The PDK used here is IHP SG13G2 with a modified .lib file: the timing, capacitance and power values were changed, while the .lef, .gds and wire RC files are unchanged. All results below are for the modified .lib, and differ from what the original PDK gives.

## src/rtl/uart_rx_line_filter.sv

```systemverilog
// UART RX pin conditioner: synchroniser, consecutive-sample debounce, edge pulses,
// glitch counter and optional line-break detector (enabled by `UART_RX_BREAK_DETECT_EN).
module uart_rx_line_filter #(
    parameter int unsigned SYNC_STAGES = 2,
    parameter int unsigned FILT_LEN    = 4,
    parameter int unsigned CNT_WIDTH   = 16
) (
    input  logic                 clk_i,
    input  logic                 arst_ni,
    input  logic                 sample_en_i,
    input  logic                 rx_i,
    output logic                 rx_o,
    output logic                 fall_o,
    output logic                 rise_o,
    input  logic                 glitch_clr_i,
    output logic [7:0]           glitch_cnt_o,
    input  logic [CNT_WIDTH-1:0] break_len_i,
    output logic                 break_o,
    output logic                 break_det_o
);

    localparam int unsigned STAB_W = (FILT_LEN > 1) ? $clog2(FILT_LEN) : 1;
    localparam logic [STAB_W-1:0] STAB_LAST = STAB_W'(FILT_LEN - 1);

    logic [SYNC_STAGES-1:0] sync_q;
    logic                   s;
    logic [STAB_W-1:0]      stab_q;
    logic [STAB_W-1:0]      stab_d;
    logic                   rx_d;
    logic                   fall_d;
    logic                   rise_d;
    logic                   glitch_inc;
    logic [7:0]             glitch_d;

    // Synchroniser chain; idles high so reset does not look like a start bit
    always_ff @(posedge clk_i or negedge arst_ni) begin
        if (!arst_ni) begin
            sync_q <= '1;
        end else begin
            sync_q <= {sync_q[SYNC_STAGES-2:0], rx_i};
        end
    end

    assign s = sync_q[SYNC_STAGES-1];

    // Debounce: a run of FILT_LEN differing samples flips the line; a broken run is a glitch
    always_comb begin
        stab_d     = stab_q;
        rx_d       = rx_o;
        fall_d     = 1'b0;
        rise_d     = 1'b0;
        glitch_inc = 1'b0;
        if (sample_en_i) begin
            if (s == rx_o) begin
                if (stab_q != '0) begin
                    glitch_inc = 1'b1;
                    stab_d     = '0;
                end
            end else if (stab_q == STAB_LAST) begin
                rx_d   = s;
                stab_d = '0;
                fall_d = ~s;
                rise_d = s;
            end else begin
                stab_d = stab_q + STAB_W'(1);
            end
        end
    end

    always_comb begin
        glitch_d = glitch_cnt_o;
        if (glitch_clr_i) begin
            glitch_d = 8'd0;
        end else if (glitch_inc && (glitch_cnt_o != 8'hFF)) begin
            glitch_d = glitch_cnt_o + 8'd1;
        end
    end

    always_ff @(posedge clk_i or negedge arst_ni) begin
        if (!arst_ni) begin
            stab_q       <= '0;
            rx_o         <= 1'b1;
            fall_o       <= 1'b0;
            rise_o       <= 1'b0;
            glitch_cnt_o <= 8'd0;
        end else begin
            stab_q       <= stab_d;
            rx_o         <= rx_d;
            fall_o       <= fall_d;
            rise_o       <= rise_d;
            glitch_cnt_o <= glitch_d;
        end
    end

`ifdef UART_RX_BREAK_DETECT_EN
    logic [CNT_WIDTH-1:0] brk_q;
    logic [CNT_WIDTH-1:0] brk_d;
    logic [CNT_WIDTH-1:0] brk_inc;
    logic                 break_d;
    logic                 break_det_d;

    assign brk_inc = (brk_q == '1) ? brk_q : brk_q + CNT_WIDTH'(1);

    // Break is sticky for the whole low period and clears on the same edge as rise_o
    always_comb begin
        brk_d       = brk_q;
        break_d     = break_o;
        break_det_d = 1'b0;
        if (rise_d) begin
            brk_d   = '0;
            break_d = 1'b0;
        end else if (sample_en_i && !rx_o) begin
            brk_d = brk_inc;
            if (!break_o && (break_len_i != '0) && (brk_inc >= break_len_i)) begin
                break_d     = 1'b1;
                break_det_d = 1'b1;
            end
        end
    end

    always_ff @(posedge clk_i or negedge arst_ni) begin
        if (!arst_ni) begin
            brk_q       <= '0;
            break_o     <= 1'b0;
            break_det_o <= 1'b0;
        end else begin
            brk_q       <= brk_d;
            break_o     <= break_d;
            break_det_o <= break_det_d;
        end
    end
`else
    logic unused_break_len;

    assign unused_break_len = ^break_len_i;
    assign break_o          = 1'b0;
    assign break_det_o      = 1'b0;
`endif

endmodule

```

## config.mk

```make
export PLATFORM = ihp-sg13g2
export DESIGN_NAME = uart_rx_line_filter
export DESIGN_NICKNAME = d
export VERILOG_FILES = /design/src/rtl/uart_rx_line_filter.sv
export SDC_FILE = /design/constraint.sdc
export NUM_CORES = 1
export LEC_CHECK = 0
export ABC_CLOCK_PERIOD_IN_PS = 800
export BUFFER_PORTS_ARGS = -buffer_cell sg13g2_buf_1
export CORE_AREA = 35 35 98 101
export DETAILED_ROUTE_END_ITERATION = 16
export DIE_AREA = 0 0 133 136
export LIB_FILES = /design/modified/sg13g2_stdcell_typ_1p20V_25C.lib
export PLACE_DENSITY = 0.73
export REMOVE_ABC_BUFFERS = 1
export SYNTH_ARGS = -nofsm -noshare
export SYNTH_HDL_FRONTEND = slang
export SYNTH_SLANG_ARGS = --single-unit
export TNS_END_PERCENT = 50
```

## constraint.sdc

```tcl
create_clock -name clk_i -period 0.8 [get_ports clk_i]
set_input_delay 0.16 -clock clk_i [delete_from_list [all_inputs] [get_ports clk_i]]
set_output_delay 0.16 -clock clk_i [all_outputs]
set_load 0.02 [all_outputs]
```

## ihp-sg13g2_excerpts/config.mk

```make
# Some lines of ihp-sg13g2/config.mk
# A value set with ?= is a default, which the design's own settings replace.
export DONT_USE_CELLS += \
sg13g2_lgcp_1 \
sg13g2_sighold \
sg13g2_slgcp_1 \
sg13g2_dfrbp_2
export IO_PLACER_V ?= Metal2
export IO_PLACER_H ?= Metal3
export CORE_MARGIN ?= 17.5
export PLACE_DENSITY ?= 0.65
export MIN_ROUTING_LAYER    ?= Metal2
export MAX_ROUTING_LAYER    ?= Metal5
```

## ihp-sg13g2_excerpts/tech.lef

```lef
# Some lines of ihp-sg13g2/lef/sg13g2_tech.lef
LAYER Metal2
  TYPE ROUTING ;
  DIRECTION VERTICAL ;
  PITCH 0.48 ;
  WIDTH 0.20 ;
END Metal2
LAYER Metal3
  TYPE ROUTING ;
  DIRECTION HORIZONTAL ;
  PITCH 0.42 ;
  WIDTH 0.20 ;
END Metal3
LAYER Metal4
  TYPE ROUTING ;
  DIRECTION VERTICAL ;
  PITCH 0.48 ;
  WIDTH 0.20 ;
END Metal4
LAYER Metal5
  TYPE ROUTING ;
  DIRECTION HORIZONTAL ;
  PITCH 0.42 ;
  WIDTH 0.20 ;
END Metal5
# Some lines of ihp-sg13g2/lef/sg13g2_stdcell.lef
SITE CoreSite
  CLASS CORE ;
  SIZE 0.48 BY 3.78 ;
END CoreSite
```

## ihp-sg13g2_excerpts/setRC.tcl

```tcl
# Some lines of ihp-sg13g2/setRC.tcl
# Resistance in kohm and capacitance in pF, per um of wire. Final timing uses extracted values instead.
set_layer_rc -layer Metal2 -resistance 2.53519E-03 -capacitance 1.69121E-04
set_layer_rc -layer Metal3 -resistance 1.54329E-03 -capacitance 1.82832E-04
set_layer_rc -layer Metal4 -resistance 6.31424E-04 -capacitance 1.66454E-04
set_layer_rc -layer Metal5 -resistance 6.84051E-04 -capacitance 8.57431E-05
set_wire_rc -signal -resistance 2.07259E-03 -capacitance 1.73072E-04
set_wire_rc -clock -resistance 2.48603E-03 -capacitance 1.44812E-04
```

## ihp-sg13g2_excerpts/modified/cells.lib

```liberty
/* modified .lib (not the original values) */
/* An excerpt, not the whole library; the values are the modified ones that the flow read. Cells:
   for some kinds of gate, the type with the most total area after synthesis (run 1). Some cells of
   the worst setup path after synthesis (run 1) are included. Some of that path's arcs have their
   delay table, with only the index points near the path's slews and loads. The other tables are
   samples, cut to their first index points. Other cells, attributes and tables are omitted. */
/* /design/modified/sg13g2_stdcell_typ_1p20V_25C.lib (modified) */
library (sg13g2_stdcell_typ_1p20V_25C) {
  delay_model : table_lookup;
  capacitive_load_unit (1,pf);
  leakage_power_unit : "1pW";
  time_unit : "1ns";
  voltage_unit : "1V";
  input_threshold_pct_fall : 50;
  input_threshold_pct_rise : 50;
  nom_voltage : 1.2;
  output_threshold_pct_fall : 50;
  output_threshold_pct_rise : 50;
  slew_lower_threshold_pct_fall : 20;
  slew_lower_threshold_pct_rise : 20;
  slew_upper_threshold_pct_fall : 80;
  slew_upper_threshold_pct_rise : 80;
  power_lut_template (POWER_7x7ds1) {
    variable_1 : input_transition_time;
    variable_2 : total_output_net_capacitance;
  }
  lu_table_template (TIMING_DELAY_7x7ds1) {
    variable_1 : input_net_transition;
    variable_2 : total_output_net_capacitance;
  }
  power_lut_template (passive_POWER_7x1ds1) {
    variable_1 : input_transition_time;
  }
  cell (sg13g2_a21oi_1) {
    area : 9.072;
    cell_leakage_power : 74.41;
    pin (Y) {
      direction : "output";
      function : "!((A1*A2)+B1)";
      max_capacitance : 0.3;
      timing () {
        related_pin : "A1";
        timing_sense : negative_unate;
        timing_type : combinational;
        cell_rise (TIMING_DELAY_7x7ds1) {
          index_1 ("0.0186, 0.0966");
          index_2 ("0.001, 0.0234");
          values ( \
            "0.0253315, 0.0964996", \
            "0.0392298, 0.114027" \
          );
        }
      }
    }
    pin (A1) {
      direction : "input";
      capacitance : 0.00313448;
    }
    pin (A2) {
      direction : "input";
      capacitance : 0.00317147;
    }
    pin (B1) {
      direction : "input";
      capacitance : 0.00299342;
    }
  }
  cell (sg13g2_and3_1) {
    area : 12.7008;
    cell_leakage_power : 80.6641;
    pin (X) {
      direction : "output";
      function : "(A*B*C)";
      max_capacitance : 0.3;
      internal_power () {
        related_pin : "C";
        rise_power (POWER_7x7ds1) {
          index_1 ("0.0186, 0.0966");
          index_2 ("0.001, 0.0234");
          values ( \
            "0.0111114, 0.0115089", \
            "0.010871, 0.0112706" \
          );
        }
      }
    }
    pin (A) {
      direction : "input";
      capacitance : 0.00263715;
    }
    pin (B) {
      direction : "input";
      capacitance : 0.00261499;
    }
    pin (C) {
      direction : "input";
      capacitance : 0.00262338;
    }
  }
  cell (sg13g2_and4_1) {
    area : 14.5152;
    pin (X) {
      direction : "output";
      function : "(A*B*C*D)";
      max_capacitance : 0.3;
      timing () {
        related_pin : "D";
        timing_sense : positive_unate;
        timing_type : combinational;
        cell_rise (TIMING_DELAY_7x7ds1) {
          index_1 ("0.0966, 0.174");
          index_2 ("0.001, 0.0234");
          values ( \
            "0.145829, 0.218238", \
            "0.163688, 0.237007" \
          );
        }
      }
    }
    pin (A) {
      direction : "input";
      capacitance : 0.00246456;
    }
    pin (B) {
      direction : "input";
      capacitance : 0.00259562;
    }
    pin (C) {
      direction : "input";
      capacitance : 0.00259084;
    }
    pin (D) {
      direction : "input";
      capacitance : 0.00259912;
    }
  }
  cell (sg13g2_buf_1) {
    area : 7.2576;
    cell_leakage_power : 63.9839;
    pin (X) {
      direction : "output";
      function : "A";
      max_capacitance : 0.3;
      timing () {
        related_pin : "A";
        timing_sense : positive_unate;
        timing_type : combinational;
        cell_rise (TIMING_DELAY_7x7ds1) {
          index_1 ("0.0186, 0.0966");
          index_2 ("0.001, 0.0234, 0.039");
          values ( \
            "0.0273355, 0.0634233, 0.0873901", \
            "0.0456359, 0.0820754, 0.106081" \
          );
        }
      }
    }
    pin (A) {
      direction : "input";
      capacitance : 0.00208232;
    }
  }
  cell (sg13g2_dfrbpq_1) {
    area : 48.9888;
    cell_leakage_power : 229.732;
    pin (Q) {
      direction : "output";
      function : "IQ";
      max_capacitance : 0.3;
      timing () {
        related_pin : "CLK";
        timing_sense : non_unate;
        timing_type : rising_edge;
        cell_rise (TIMING_DELAY_7x7ds1) {
          index_1 ("0.0186, 0.0966");
          index_2 ("0.039, 0.0648, 0.108");
          values ( \
            "0.203951, 0.259291, 0.351339", \
            "0.233413, 0.288477, 0.380586" \
          );
        }
      }
    }
    pin (CLK) {
      direction : "input";
      capacitance : 0.00307434;
      internal_power () {
        rise_power (passive_POWER_7x1ds1) {
          index_1 ("0.0186, 0.0966, 0.174");
          values ( \
            "0.0128143, 0.0123662, 0.0123968" \
          );
        }
      }
    }
    pin (D) {
      direction : "input";
      capacitance : 0.00157578;
    }
    pin (RESET_B) {
      direction : "input";
      capacitance : 0.00564619;
    }
    ff (IQ,IQN) {
      clear : "RESET_B'";
      clocked_on : "CLK";
      next_state : "D";
    }
  }
  cell (sg13g2_inv_1) {
    area : 5.4432;
    cell_leakage_power : 28.9815;
    pin (Y) {
      direction : "output";
      function : "!(A)";
      max_capacitance : 0.3;
      timing () {
        related_pin : "A";
        timing_sense : negative_unate;
        timing_type : combinational;
        cell_rise (TIMING_DELAY_7x7ds1) {
          index_1 ("0.0186, 0.0966");
          index_2 ("0.001, 0.0234");
          values ( \
            "0.0115162, 0.0475423", \
            "0.0223067, 0.0713322" \
          );
        }
      }
    }
    pin (A) {
      direction : "input";
      capacitance : 0.00301082;
    }
  }
  cell (sg13g2_mux2_2) {
    area : 19.9584;
    cell_leakage_power : 123.717;
    pin (X) {
      direction : "output";
      function : "(!S*A0)+(S*A1)";
      max_capacitance : 0.6;
      timing () {
        related_pin : "A0";
        timing_sense : positive_unate;
        timing_type : combinational;
        cell_rise (TIMING_DELAY_7x7ds1) {
          index_1 ("0.0186, 0.0966");
          index_2 ("0.001, 0.0468");
          values ( \
            "0.0891113, 0.166084", \
            "0.126412, 0.203828" \
          );
        }
      }
    }
    pin (A0) {
      direction : "input";
      capacitance : 0.0026612;
    }
    pin (A1) {
      direction : "input";
      capacitance : 0.00276026;
    }
    pin (S) {
      direction : "input";
      capacitance : 0.00484049;
    }
  }
  cell (sg13g2_nand3_1) {
    area : 9.072;
    cell_leakage_power : 62.7731;
    pin (Y) {
      direction : "output";
      function : "!(A*B*C)";
      max_capacitance : 0.3;
    }
    pin (A) {
      direction : "input";
      capacitance : 0.00313895;
    }
    pin (B) {
      direction : "input";
      capacitance : 0.00328034;
    }
    pin (C) {
      direction : "input";
      capacitance : 0.0032473;
    }
  }
  cell (sg13g2_nand4_1) {
    area : 10.8864;
    pin (Y) {
      direction : "output";
      function : "!(A*B*C*D)";
      max_capacitance : 0.3;
      timing () {
        related_pin : "B";
        timing_sense : negative_unate;
        timing_type : combinational;
        cell_fall (TIMING_DELAY_7x7ds1) {
          index_1 ("0.0966, 0.174");
          index_2 ("0.001, 0.0234, 0.039");
          values ( \
            "0.0708863, 0.205294, 0.295036", \
            "0.0843413, 0.227464, 0.317866" \
          );
        }
      }
    }
    pin (A) {
      direction : "input";
      capacitance : 0.00312942;
    }
    pin (B) {
      direction : "input";
      capacitance : 0.00328127;
    }
    pin (C) {
      direction : "input";
      capacitance : 0.00330169;
    }
    pin (D) {
      direction : "input";
      capacitance : 0.00326928;
    }
  }
  cell (sg13g2_nor3_1) {
    area : 9.072;
    cell_leakage_power : 56.0996;
    pin (Y) {
      direction : "output";
      function : "!(A+B+C)";
      max_capacitance : 0.3;
      internal_power () {
        related_pin : "C";
        rise_power (POWER_7x7ds1) {
          index_1 ("0.0186, 0.0966, 0.174");
          index_2 ("0.001, 0.0234, 0.039");
          values ( \
            "0.0026707, 0.00296447, 0.00295869", \
            "0.00254933, 0.00277159, 0.00278515", \
            "0.00265521, 0.00272146, 0.00273554" \
          );
        }
      }
    }
    pin (A) {
      direction : "input";
      capacitance : 0.00418526;
    }
    pin (B) {
      direction : "input";
      capacitance : 0.00420094;
    }
    pin (C) {
      direction : "input";
      capacitance : 0.00402928;
    }
  }
  cell (sg13g2_nor3_2) {
    area : 16.3296;
    pin (Y) {
      direction : "output";
      function : "!(A+B+C)";
      max_capacitance : 0.6;
      timing () {
        related_pin : "C";
        timing_sense : negative_unate;
        timing_type : combinational;
        cell_rise (TIMING_DELAY_7x7ds1) {
          index_1 ("0.0966, 0.174, 0.3294");
          index_2 ("0.001, 0.0468, 0.078");
          values ( \
            "0.0500597, 0.203644, 0.302968", \
            "0.0603296, 0.225683, 0.324966", \
            "0.0744394, 0.268422, 0.370717" \
          );
        }
      }
    }
    pin (A) {
      direction : "input";
      capacitance : 0.00800597;
    }
    pin (B) {
      direction : "input";
      capacitance : 0.007995;
    }
    pin (C) {
      direction : "input";
      capacitance : 0.00774487;
    }
  }
  cell (sg13g2_o21ai_1) {
    area : 9.072;
    cell_leakage_power : 68.3856;
    pin (Y) {
      direction : "output";
      function : "!((A1+A2)*B1)";
      max_capacitance : 0.3;
      timing () {
        related_pin : "A1";
        timing_sense : negative_unate;
        timing_type : combinational;
        cell_rise (TIMING_DELAY_7x7ds1) {
          index_1 ("0.0186, 0.0966, 0.174");
          index_2 ("0.001, 0.0234, 0.039");
          values ( \
            "0.0581521, 0.194555, 0.287956", \
            "0.082953, 0.222748, 0.316395", \
            "0.0990791, 0.246876, 0.340865" \
          );
        }
      }
    }
    pin (A1) {
      direction : "input";
      capacitance : 0.00404586;
    }
    pin (A2) {
      direction : "input";
      capacitance : 0.00400872;
    }
    pin (B1) {
      direction : "input";
      capacitance : 0.00385156;
    }
  }
  cell (sg13g2_or2_1) {
    area : 9.072;
    cell_leakage_power : 58.5964;
    pin (X) {
      direction : "output";
      function : "(A+B)";
      max_capacitance : 0.3;
      timing () {
        related_pin : "A";
        timing_sense : positive_unate;
        timing_type : combinational;
        cell_rise (TIMING_DELAY_7x7ds1) {
          index_1 ("0.0186, 0.0966");
          index_2 ("0.001, 0.0234");
          values ( \
            "0.03382, 0.0734046", \
            "0.0561182, 0.0960168" \
          );
        }
      }
    }
    pin (A) {
      direction : "input";
      capacitance : 0.00227125;
    }
    pin (B) {
      direction : "input";
      capacitance : 0.00211335;
    }
  }
  cell (sg13g2_tielo) {
    area : 7.2576;
    cell_leakage_power : 24.2962;
    pin (L_LO) {
      direction : "output";
      function : "0";
    }
  }
  cell (sg13g2_xor2_1) {
    area : 14.5152;
    cell_leakage_power : 164.487;
    pin (X) {
      direction : "output";
      function : "(A^B)";
      max_capacitance : 0.3;
      timing () {
        related_pin : "A";
        timing_sense : non_unate;
        timing_type : combinational;
        cell_rise (TIMING_DELAY_7x7ds1) {
          index_1 ("0.0186, 0.0966");
          index_2 ("0.001, 0.0234");
          values ( \
            "0.0481555, 0.156347", \
            "0.0716185, 0.183489" \
          );
        }
      }
    }
    pin (A) {
      direction : "input";
      capacitance : 0.0063198;
    }
    pin (B) {
      direction : "input";
      capacitance : 0.00564917;
    }
  }
}
```

Results with the modified .lib:
# Use of the excerpt's cells after synthesis (run 1)
# synth_cell_usage
lib_cell	n	total_area_um2
dfrbpq_1	15	734.8
nor3_1	9	81.6
and3_1	4	50.8
inv_1	8	43.5
nand3_1	4	36.3
a21oi_1	3	27.2
o21ai_1	3	27.2
nand4_1	2	21.8
mux2_2	1	20.0
nor3_2	1	16.3
and4_1	1	14.5
buf_1	2	14.5
xor2_1	1	14.5
or2_1	1	9.1
tielo	1	7.3
other types (11)	18	177.8
total	74	1297.3

# Cell delays on the worst setup path before layout (run 1)
# Ideal clock, no wire load.
# synth_launch
kind	reg2reg
launch_clk_at_ns	0.0000
# synth_path_arcs
lib_cell	arc	edges	in_slew_ns	output_load_pF	arc_delay_ns	out_arrival_ns
dfrbpq_1	CLK -> Q	rise -> rise	0.0000	0.0394	0.1978	0.1978
nand4_1	B -> Y	rise -> fall	0.1287	0.0139	0.1560	0.3537
nor3_2	C -> Y	fall -> rise	0.1402	0.0161	0.1087	0.4625
and4_1	D -> X	rise -> rise	0.1079	0.0041	0.1586	0.6211
nor3_1	C -> Y	rise -> fall	0.0390	0.0016	0.0226	0.6437
# synth_capture
arrival_ns	0.6437
required_time_ns	0.7104
setup_slack_ns	0.0667

Results with the modified .lib:
==> flow_metrics.tcl, run 1 <==
set metrics [dict create \
    status "completed" \
    p_int_uw 1550 \
    multi_input_area_um2 483 \
    num_io_pins 34 \
    period_needed_ns 0.734 \
    path_clk_slew_ns 0.03 \
    htree_levels 2 \
    die-area_mm2 0.0181 \
    cts_tree "built" \
    holdCritPathClass "in -> reg" \
    nNetsFinal 121 \
    insertion_delay_ns 0.09 \
    critPathMaxFanout 5 \
    cts_resized 0 \
    swShare_pct 20.6 \
    preCtsSetupSlack_ns 0.0472 \
    grt_max_degree 9 \
    drc 0 \
    cts_made_buffers 5 \
    start_kind "flip-flop" \
    arrival_ns 0.73 \
    fin_hold_ws_ns 0.132 \
    setup_viol 0 \
    fill_cells 245 \
    wire_per_inst_um 23.9 \
    power_switching_uw 402 \
    tightest_slew_ns 0.197 \
    syn_area_mm2 0.00130 \
    setup_tns_ns 0 \
    crit_path_end_kind "flip-flop" \
    synth_warnings 1 \
    hpwl_mm 1.98 \
    final.setup.worst_slack_ns 0.0662 \
    min_path_cells 2 \
    core_mm2 0.00380 \
    total_power_uw 1950 \
    ys.flop_type "dfrbpq_1" \
    min-delay-start "rx_i" \
    maxSlewViolCount 0 \
    totalWireLength_mm 2.37 \
    grt_pass1_vias 547 \
    ys_seq_elements 15 \
    cts-root-buf "buf_2" \
    first_pass_iters 4 \
    min_period_over_period_pct 91.7 \
    whs_endpoint "sync_q[0]$_DFF_PN1_" \
    grt_pass1_wl_mm 3.64 \
    p_clk_share_pct 14.1 \
    ctsLongestPathBuffers 2 \
    yosysTopAreaCell "dfrbpq_1" \
    r2r-start "rx_o$_DFFE_PN1P_" \
    drive_gt1_share_pct 9.09 \
    clock-sinks 15 \
    r2r_slack_ns 0.07 \
    drt_iter0_drc 20 \
    finClkSkew_ns 0.00252 \
    synthTopCellsByCount "dfrbpq_1, nor3_1, inv_1" \
    p_comb_share_pct 15.1 \
    postCtsSetupBuffers 0 \
    hold_viol 0 \
    synth_area_leaders "dfrbpq_1, nor3_1, and3_1" \
    die_y_um 136 \
    reg2reg_to "glitch_cnt_o[5]$_DFFE_PN0P_" \
    synth.most_common_cell "dfrbpq_1" \
    synth_top_area_share_pct 56.6 \
    post-route-util_pct 38.9 \
    vdd_drop_max_uv 8270 \
    crit_type "reg -> reg" \
    gr-usage-all-layers_pct 1.90 \
    via_per_inst 5.59 \
    drv_fanout 0 \
    die_x_um 133 \
    maxCapViolCount 0 \
    max-slew-margin-rel_pct 92.1 \
    antenna_found_initial 0 \
    clock.fmax_mhz 1360 \
    seq_power_share_pct 70.8 \
    rsz0062_at_grt "no" \
    r2r_cells 4 \
    tap_cells 0 \
    power_density_mw_per_mm2 1320 \
    seqCellArea_um2 735 \
    syn_area_per_cell_um2 17.5 \
    leakage_uw 0.0646 \
    area_delta_synth_final_pct 14.1 \
    crit_required_ns 0.80 \
    hold_buffers 0 \
    yosysSeqAreaShare_pct 56.6 \
    ant_nets 0 \
    start_util_pct 34.1 \
    via_count 553 \
    place_congestion 0.472 \
    rows 16 \
    placement.io_buffers 15 \
    synth.distinct_cells 26 \
    diodes 0 \
    syn_inst 74 \
    grt_overflow_total 0 \
]
-- how the worst max path moves through the flow --
| stage | endpoint | slack (ns) | start |
|---|---|---|---|
| CTS | glitch_cnt_o[5]$_DFFE_PN0P_ | 0.05 | rx_o$_DFFE_PN1P_ |
| global route | glitch_cnt_o[5]$_DFFE_PN0P_ | 0.006 | glitch_cnt_o[3]$_DFFE_PN0P_ |
| detailed placement | glitch_cnt_o[5]$_DFFE_PN0P_ | 0.05 | sample_en_i |
| finish | glitch_cnt_o[5]$_DFFE_PN0P_ | 0.07 | rx_o$_DFFE_PN1P_ |
| global placement | glitch_cnt_o[5]$_DFFE_PN0P_ | 0.07 | sample_en_i |
| floorplan | glitch_cnt_o[5]$_DFFE_PN0P_ | 0.07 | glitch_cnt_o[0]$_DFFE_PN0P_ |
-- layout by cell type (no fill, tap or decap), drive strengths merged, types with 3 or more instances in the layout --
master / count
nor2: 5
dfrbpq: 15
inv: 9
nand2b: 3
a21oi: 3
and3: 4
nand3: 4
nor3: 10
o21ai: 3
buf: 26
-- power groups by stage --
stage          combinational, uW  clock, uW  sequential, uW
2_1_floorplan                184          0            1400
3_3_place_gp                 290          0            1390
3_5_place_dp                 296          0            1390
4_1_cts                      298        285            1380
5_1_grt                      322        313            1390
6_report                     295        276            1380
-- through the flow --
step                instances  cell area, um2
finish                     99            1480
global route               99            1480
CTS                        99            1480
detailed placement         93            1430
global placement           93            1430
floorplan                  72            1280
-- registers in the layout, summed over array words and instances (netlist names) --
signal	flops
rise_o	1
stab_q	2
fall_o	1
glitch_cnt_o	8
rx_o	1
sync_q	2
-- final cells by class --
cell class                 count  area share, %
clock buffer                   5           3.06
clock inverter                 1          0.368
inverter                       8           2.94
multi-input combinational     47           32.6
sequential                    15           49.6
tie                            2          0.980
timing repair buffer          21           10.4
-- per-layer routing --
metal | up-vias | wire length (um) | track usage, %
Metal2 | 236 | 1290 | 4.51
Metal3 | 4 | 1070 | 3.24
Metal1 | 313 | - | -
Metal5 | - | 0 | 0
Metal4 | 0 | 11 | 0
-- worst max-delay path, stage by stage (launching register included) --
cell and delay, ns:
dfrbpq_1 0.17, xor2_1 0.14, nor3_2 0.14, and4_1 0.17
nor3_1 0.03
-- cell families after synthesis --
kind of cell              count (synthesis)  share of synthesized area (%)
and+or+nand+nor                          36                           27.0
DFF                                      15                           56.6
buffers and inverters                    11                           5.59
AOI/OAI and AO/OA                         8                           6.15
muxes                                     2                           2.94
xor gates and xnor gates                  1                           1.12
other                                     1                          0.559
No activity file was read; power rests on OpenSTA's default activity.
==> run 2: changes to the inputs <==
--- a/config.mk
+++ b/config.mk
@@ -7,9 +7,9 @@
 export LEC_CHECK = 0
 export ABC_CLOCK_PERIOD_IN_PS = 800
 export BUFFER_PORTS_ARGS = -buffer_cell sg13g2_buf_1
-export CORE_AREA = 35 35 98 101
+export CORE_AREA = 22 22 85 88
 export DETAILED_ROUTE_END_ITERATION = 16
-export DIE_AREA = 0 0 133 136
+export DIE_AREA = 0 0 107 110
 export LIB_FILES = /design/modified/sg13g2_stdcell_typ_1p20V_25C.lib
 export PLACE_DENSITY = 0.73
 export REMOVE_ABC_BUFFERS = 1
Results with the modified .lib:
==> run 2 against run 1 <==
Against the previous run:
- critical path depth rose by 1
- clock skew is 0.0018 ns higher
- first-iteration DRC count grew to 3.0 times the previous value
==> flow_metrics.tcl, run 2 (synthesis gave the netlist of run 1 again) <==
set metrics [dict create \
    cts_resized 0 \
    num_io_pins 34 \
    final_common_cell "buf_1" \
    r2r-start "glitch_cnt_o[3]$_DFFE_PN0P_" \
    p_clk_share_pct 14.5 \
    core_mm2 0.00404 \
    placed_cell_area_mm2 0.00145 \
    wl_metal2_mm 1.32 \
    total_power_uw 1990 \
    start_util_pct 32.1 \
    slowest_stage "dfrbpq_1" \
    min_period_over_period_pct 89.5 \
    hpwl_mm 1.98 \
    drt_iter0_drc 59 \
    cts-root-buf "buf_2" \
    setup_viol 0 \
    crit_start "glitch_cnt_o[3]$_DFFE_PN0P_" \
    first_pass_iters 4 \
    via_count 595 \
    drive_gt1_share_pct 8.82 \
    grt_overflow_total 0 \
    dp_cells 96 \
    critical-path-max-stage-delay_ns 0.17 \
    die-area_mm2 0.0118 \
    die_y_um 110 \
    crit_type "reg -> reg" \
    crit_path_end_kind "flip-flop" \
    holdCritPathClass "in -> reg" \
    hold_viol 0 \
    setup_tns_ns 0 \
    start_kind "flip-flop" \
    grt_pass1_wl_mm 4.04 \
    power_switching_uw 440 \
    path_clk_slew_ns 0.03 \
    max-slew-margin-rel_pct 94.2 \
    postCtsSetupBuffers 0 \
    htree_levels 2 \
    stdcell_area_mm2 0.00150 \
    clock-sinks 15 \
    antenna_found_initial 0 \
    grt_max_degree 9 \
    largest_register_ffs 8 \
    swShare_pct 22.1 \
    cpLargestDelayFamily "simple AND/OR/NAND/NOR gates" \
    maxSlewViolCount 0 \
    period_needed_ns 0.716 \
    diodes 0 \
    instances_no_fill 102 \
    crit_chain "nand4_1, nor3_2, buf_1, nand2b_1, a221oi_1" \
    leakage_uw 0.0697 \
    metal3_length_mm 1.19 \
    drv_fanout 0 \
    reg_top3 "glitch_cnt_o: 8 flops, stab_q: 2 flops, sync_q: 2 flops" \
    drc 0 \
    tap_cells 0 \
    nNetsFinal 124 \
    metal4_length_um 76 \
    ctsLongestPathBuffers 2 \
    placement.io_buffers 15 \
    die_x_um 107 \
    arrival_ns 0.71 \
    place_congestion 0.501 \
    totalWireLength_mm 2.58 \
    critPathMaxFanout 5 \
    clock.fmax_mhz 1400 \
    seq_power_share_pct 69.5 \
    cts_made_buffers 5 \
    hold_buffers 0 \
    p_comb_share_pct 16.0 \
    status "completed" \
    rsz0062_at_grt "no" \
    min-delay-start "rx_i" \
    rows 17 \
    crit_required_ns 0.79 \
    gr-usage-all-layers_pct 3.35 \
    finClkSkew_ns 0.00437 \
    regMostFlops "glitch_cnt_o" \
    wire_per_inst_um 25.3 \
    post-route-util_pct 37.2 \
    maxCapViolCount 0 \
    vdd_drop_max_uv 4860 \
    p_int_uw 1550 \
    via_per_inst 5.83 \
    cts_tree "built" \
    area_delta_synth_final_pct 15.8 \
    power_density_mw_per_mm2 1330 \
    grt_pass1_vias 636 \
    crit_buf_inv 1 \
    insertion_delay_ns 0.09 \
    tightest_slew_ns 0.146 \
    mostFrequentLayoutCells "buf_1, dfrbpq_1, inv_1, nor3_1, buf_2" \
    ant_nets 0 \
]
==> run 2: changes by cell type in the layout (fill, tap and decap cells not counted) <==
cell | before | now
buf_1 | 20 | 23
==> run 2: worst paths after layout <==
kind                                                    end  slack (ns)  cells past startpoint
worst max-delay path            glitch_cnt_o[6]$_DFFE_PN0P_        0.08                      5
min in group asynchronous                  fall_o$_DFF_PN0_        0.28                      1
max in group asynchronous       glitch_cnt_o[4]$_DFFE_PN0P_        0.41                      2
worst min register to register          sync_q[1]$_DFF_PN1_        0.16                      0
worst max register to register  glitch_cnt_o[6]$_DFFE_PN0P_        0.08                      5
worst min-delay path                    sync_q[0]$_DFF_PN1_        0.13                      2
==> run 2: final cells by class <==
class	instances	area (um2)
clock buffer	5	45.4
inverter	8	43.5
sequential	15	735
multi-input combinational	47	483
fill	269	2540
timing repair buffer	24	176
tie	2	14.5
clock inverter	1	5.44
==> run 2: routing by layer <==
layer | vias to the layer above | GRT usage [%] | part of all wire (%)
Metal4 | 0 | 0.204 | 2.9
Metal1 | 320 | - | -
Metal3 | 10 | 5.57 | 46
Metal2 | 265 | 7.88 | 51
Metal5 | - | 0 | 0
==> run 2: through the flow <==
step                setup WS, ns  hold slack (ns)
floorplan                 0.0668            0.141
global placement          0.0716            0.143
detailed placement        0.0542            0.150
CTS                       0.0684            0.122
global route              0.0255            0.117
finish                    0.0841            0.126
==> run 2: power groups by stage <==
stage	sequential [uW]	clock, uW	combinational, uW
6_report	1390	290	318
5_1_grt	1390	347	350
4_1_cts	1390	306	321
3_5_place_dp	1390	0	316
2_1_floorplan	1400	0	184
3_3_place_gp	1390	0	293
==> run 3: changes to the inputs <==
--- a/config.mk
+++ b/config.mk
@@ -5,13 +5,14 @@
 export SDC_FILE = /design/constraint.sdc
 export NUM_CORES = 1
 export LEC_CHECK = 0
+export ABC_AREA = 0
 export ABC_CLOCK_PERIOD_IN_PS = 800
 export BUFFER_PORTS_ARGS = -buffer_cell sg13g2_buf_1
 export CORE_AREA = 22 22 85 88
 export DETAILED_ROUTE_END_ITERATION = 16
 export DIE_AREA = 0 0 107 110
 export LIB_FILES = /design/modified/sg13g2_stdcell_typ_1p20V_25C.lib
-export PLACE_DENSITY = 0.73
+export PLACE_DENSITY_LB_ADDON = 0.1
 export REMOVE_ABC_BUFFERS = 1
 export SYNTH_ARGS = -nofsm -noshare
 export SYNTH_HDL_FRONTEND = slang
Results with the modified .lib:
==> run 3 against run 2 <==
Against the previous run:
- power down 1.5%
- clock skew about the same
- worst setup slack better by 0.014 ns
- combinational power down 8.5%
- clock power about the same
- sequential share of layout area down 0.18 points
- non-clock buffer count unchanged
- flip-flop and latch count unchanged
- critical endpoint is now glitch_cnt_o[3]$_DFFE_PN0P_
- register-to-register slack about the same
- global-route usage down 0.33 points
- maximum frequency up 2.0%
- core utilization up 0.13 points
==> flow_metrics.tcl, run 3 (synthesis gave the netlist of run 1 again) <==
set metrics [dict create \
    gr-usage-all-layers_pct 3.02 \
    holdCritPathClass "in -> reg" \
    ant_nets 0 \
    rows 17 \
    die-area_mm2 0.0118 \
    clock-sinks 15 \
    wire_per_inst_um 22.5 \
    vdd_drop_max_uv 10700 \
    mostFrequentLayoutCells "buf_1, dfrbpq_1, inv_1, nor3_1, buf_2" \
    dp_cells 96 \
    period_needed_ns 0.702 \
    ctsLongestPathBuffers 2 \
    via_per_inst 5.73 \
    crit_required_ns 0.81 \
    core_mm2 0.00404 \
    hold_buffers 0 \
    nNetsFinal 124 \
    grt_pass1_wl_mm 3.59 \
    leakage_uw 0.0690 \
    start_kind "flip-flop" \
    max-slew-margin-rel_pct 94.2 \
    status "completed" \
    critPathMaxFanout 5 \
    crit_type "reg -> reg" \
    drv_fanout 0 \
    instances_no_fill 102 \
    drt_iter0_drc 35 \
    arrival_ns 0.71 \
    hpwl_mm 1.79 \
    postCtsSetupBuffers 0 \
    finClkSkew_ns 0.00454 \
    r2r_cells 5 \
    grt_pass1_vias 565 \
    place_congestion 0.503 \
    num_io_pins 34 \
    maxCapViolCount 0 \
    htree_levels 2 \
    largest_register_ffs 8 \
    insertion_delay_ns 0.10 \
    totalWireLength_mm 2.29 \
    drive_gt1_share_pct 8.82 \
    min_path_cells 2 \
    cts_resized 0 \
    drc 0 \
    final_common_cell "buf_1" \
    diodes 0 \
    reg_top3 "glitch_cnt_o: 8 flops, stab_q: 2 flops, sync_q: 2 flops" \
    setup_viol 0 \
    regMostFlops "glitch_cnt_o" \
    setup_tns_ns 0 \
    grt_overflow_total 0 \
    power_density_mw_per_mm2 1300 \
    die_y_um 110 \
    crit_path_end_kind "flip-flop" \
    antenna_found_initial 0 \
    via_count 584 \
    start_util_pct 32.1 \
    clock.fmax_mhz 1420 \
    grt_max_degree 9 \
    tap_cells 0 \
    maxSlewViolCount 0 \
    hold_viol 0 \
    min_period_over_period_pct 87.7 \
    rsz0062_at_grt "no" \
    tightest_slew_ns 0.147 \
    cts_tree "built" \
    placement.io_buffers 15 \
    cts-root-buf "buf_2" \
    first_pass_iters 4 \
    area_delta_synth_final_pct 16.2 \
    cts_made_buffers 5 \
    path_clk_slew_ns 0.03 \
    die_x_um 107 \
]
-- run 3: changes by cell type in the layout (fill, tap and decap cells not counted) --
cell   before  now
buf_2       6    5
buf_4       0    1
-- run 3: critical path: stages, from the launching register on --
cell	delay [ns]
dfrbpq_1	0.16
xor2_1	0.09
buf_1	0.07
nor3_1	0.14
and3_1	0.14
nor3_1	0.02
-- run 3: per-stage QoR --
stage	instance area [um2]	setup WS, ns	hold WS [ns]	util, %	power (uW)
final	1510	0.0980	0.130	37.3	1960
after CTS	1510	0.0899	0.127	37.3	1980
after global routing	1510	0.0407	0.121	37.3	2050
after floorplan	1280	0.0668	0.141	-	1580
after detailed placement	1460	0.0923	0.142	36.1	1690
after global placement	1460	0.104	0.141	36.1	1680
-- run 3: metal layers --
layer | vias to the layer above | routed length (um) | track usage, %
Metal1 | 319 | - | -
Metal2 | 255 | 1130 | 7.11
Metal3 | 10 | 1120 | 5.16
Metal4 | 0 | 42 | 0
Metal5 | - | 0 | 0
-- run 3: worst paths after layout --
kind | from | endpoint | slack (ns)
max | rx_o$_DFFE_PN1P_ | glitch_cnt_o[3]$_DFFE_PN0P_ | 0.1
min | rx_i | sync_q[0]$_DFF_PN1_ | 0.13
max reg2reg | rx_o$_DFFE_PN1P_ | glitch_cnt_o[3]$_DFFE_PN0P_ | 0.1
min reg2reg | sync_q[0]$_DFF_PN1_ | sync_q[1]$_DFF_PN1_ | 0.14
max in group asynchronous | arst_ni | rx_o$_DFFE_PN1P_ | 0.42
min in group asynchronous | arst_ni | glitch_cnt_o[3]$_DFFE_PN0P_ | 0.29
-- run 3: power breakdown --
part           internal [uW]  switching, uW  total (uW)
clock network            114            176         290
registers               1320           57.6        1380
logic                    114            178         291
total                   1550            412        1960
-- run 3: final cells by class --
cell class	count	area, um2
timing repair buffer	24	181
fill	272	2530
inverter	8	43.5
tie	2	14.5
sequential	15	735
clock inverter	1	5.44
multi-input combinational	47	483
clock buffer	5	45.4
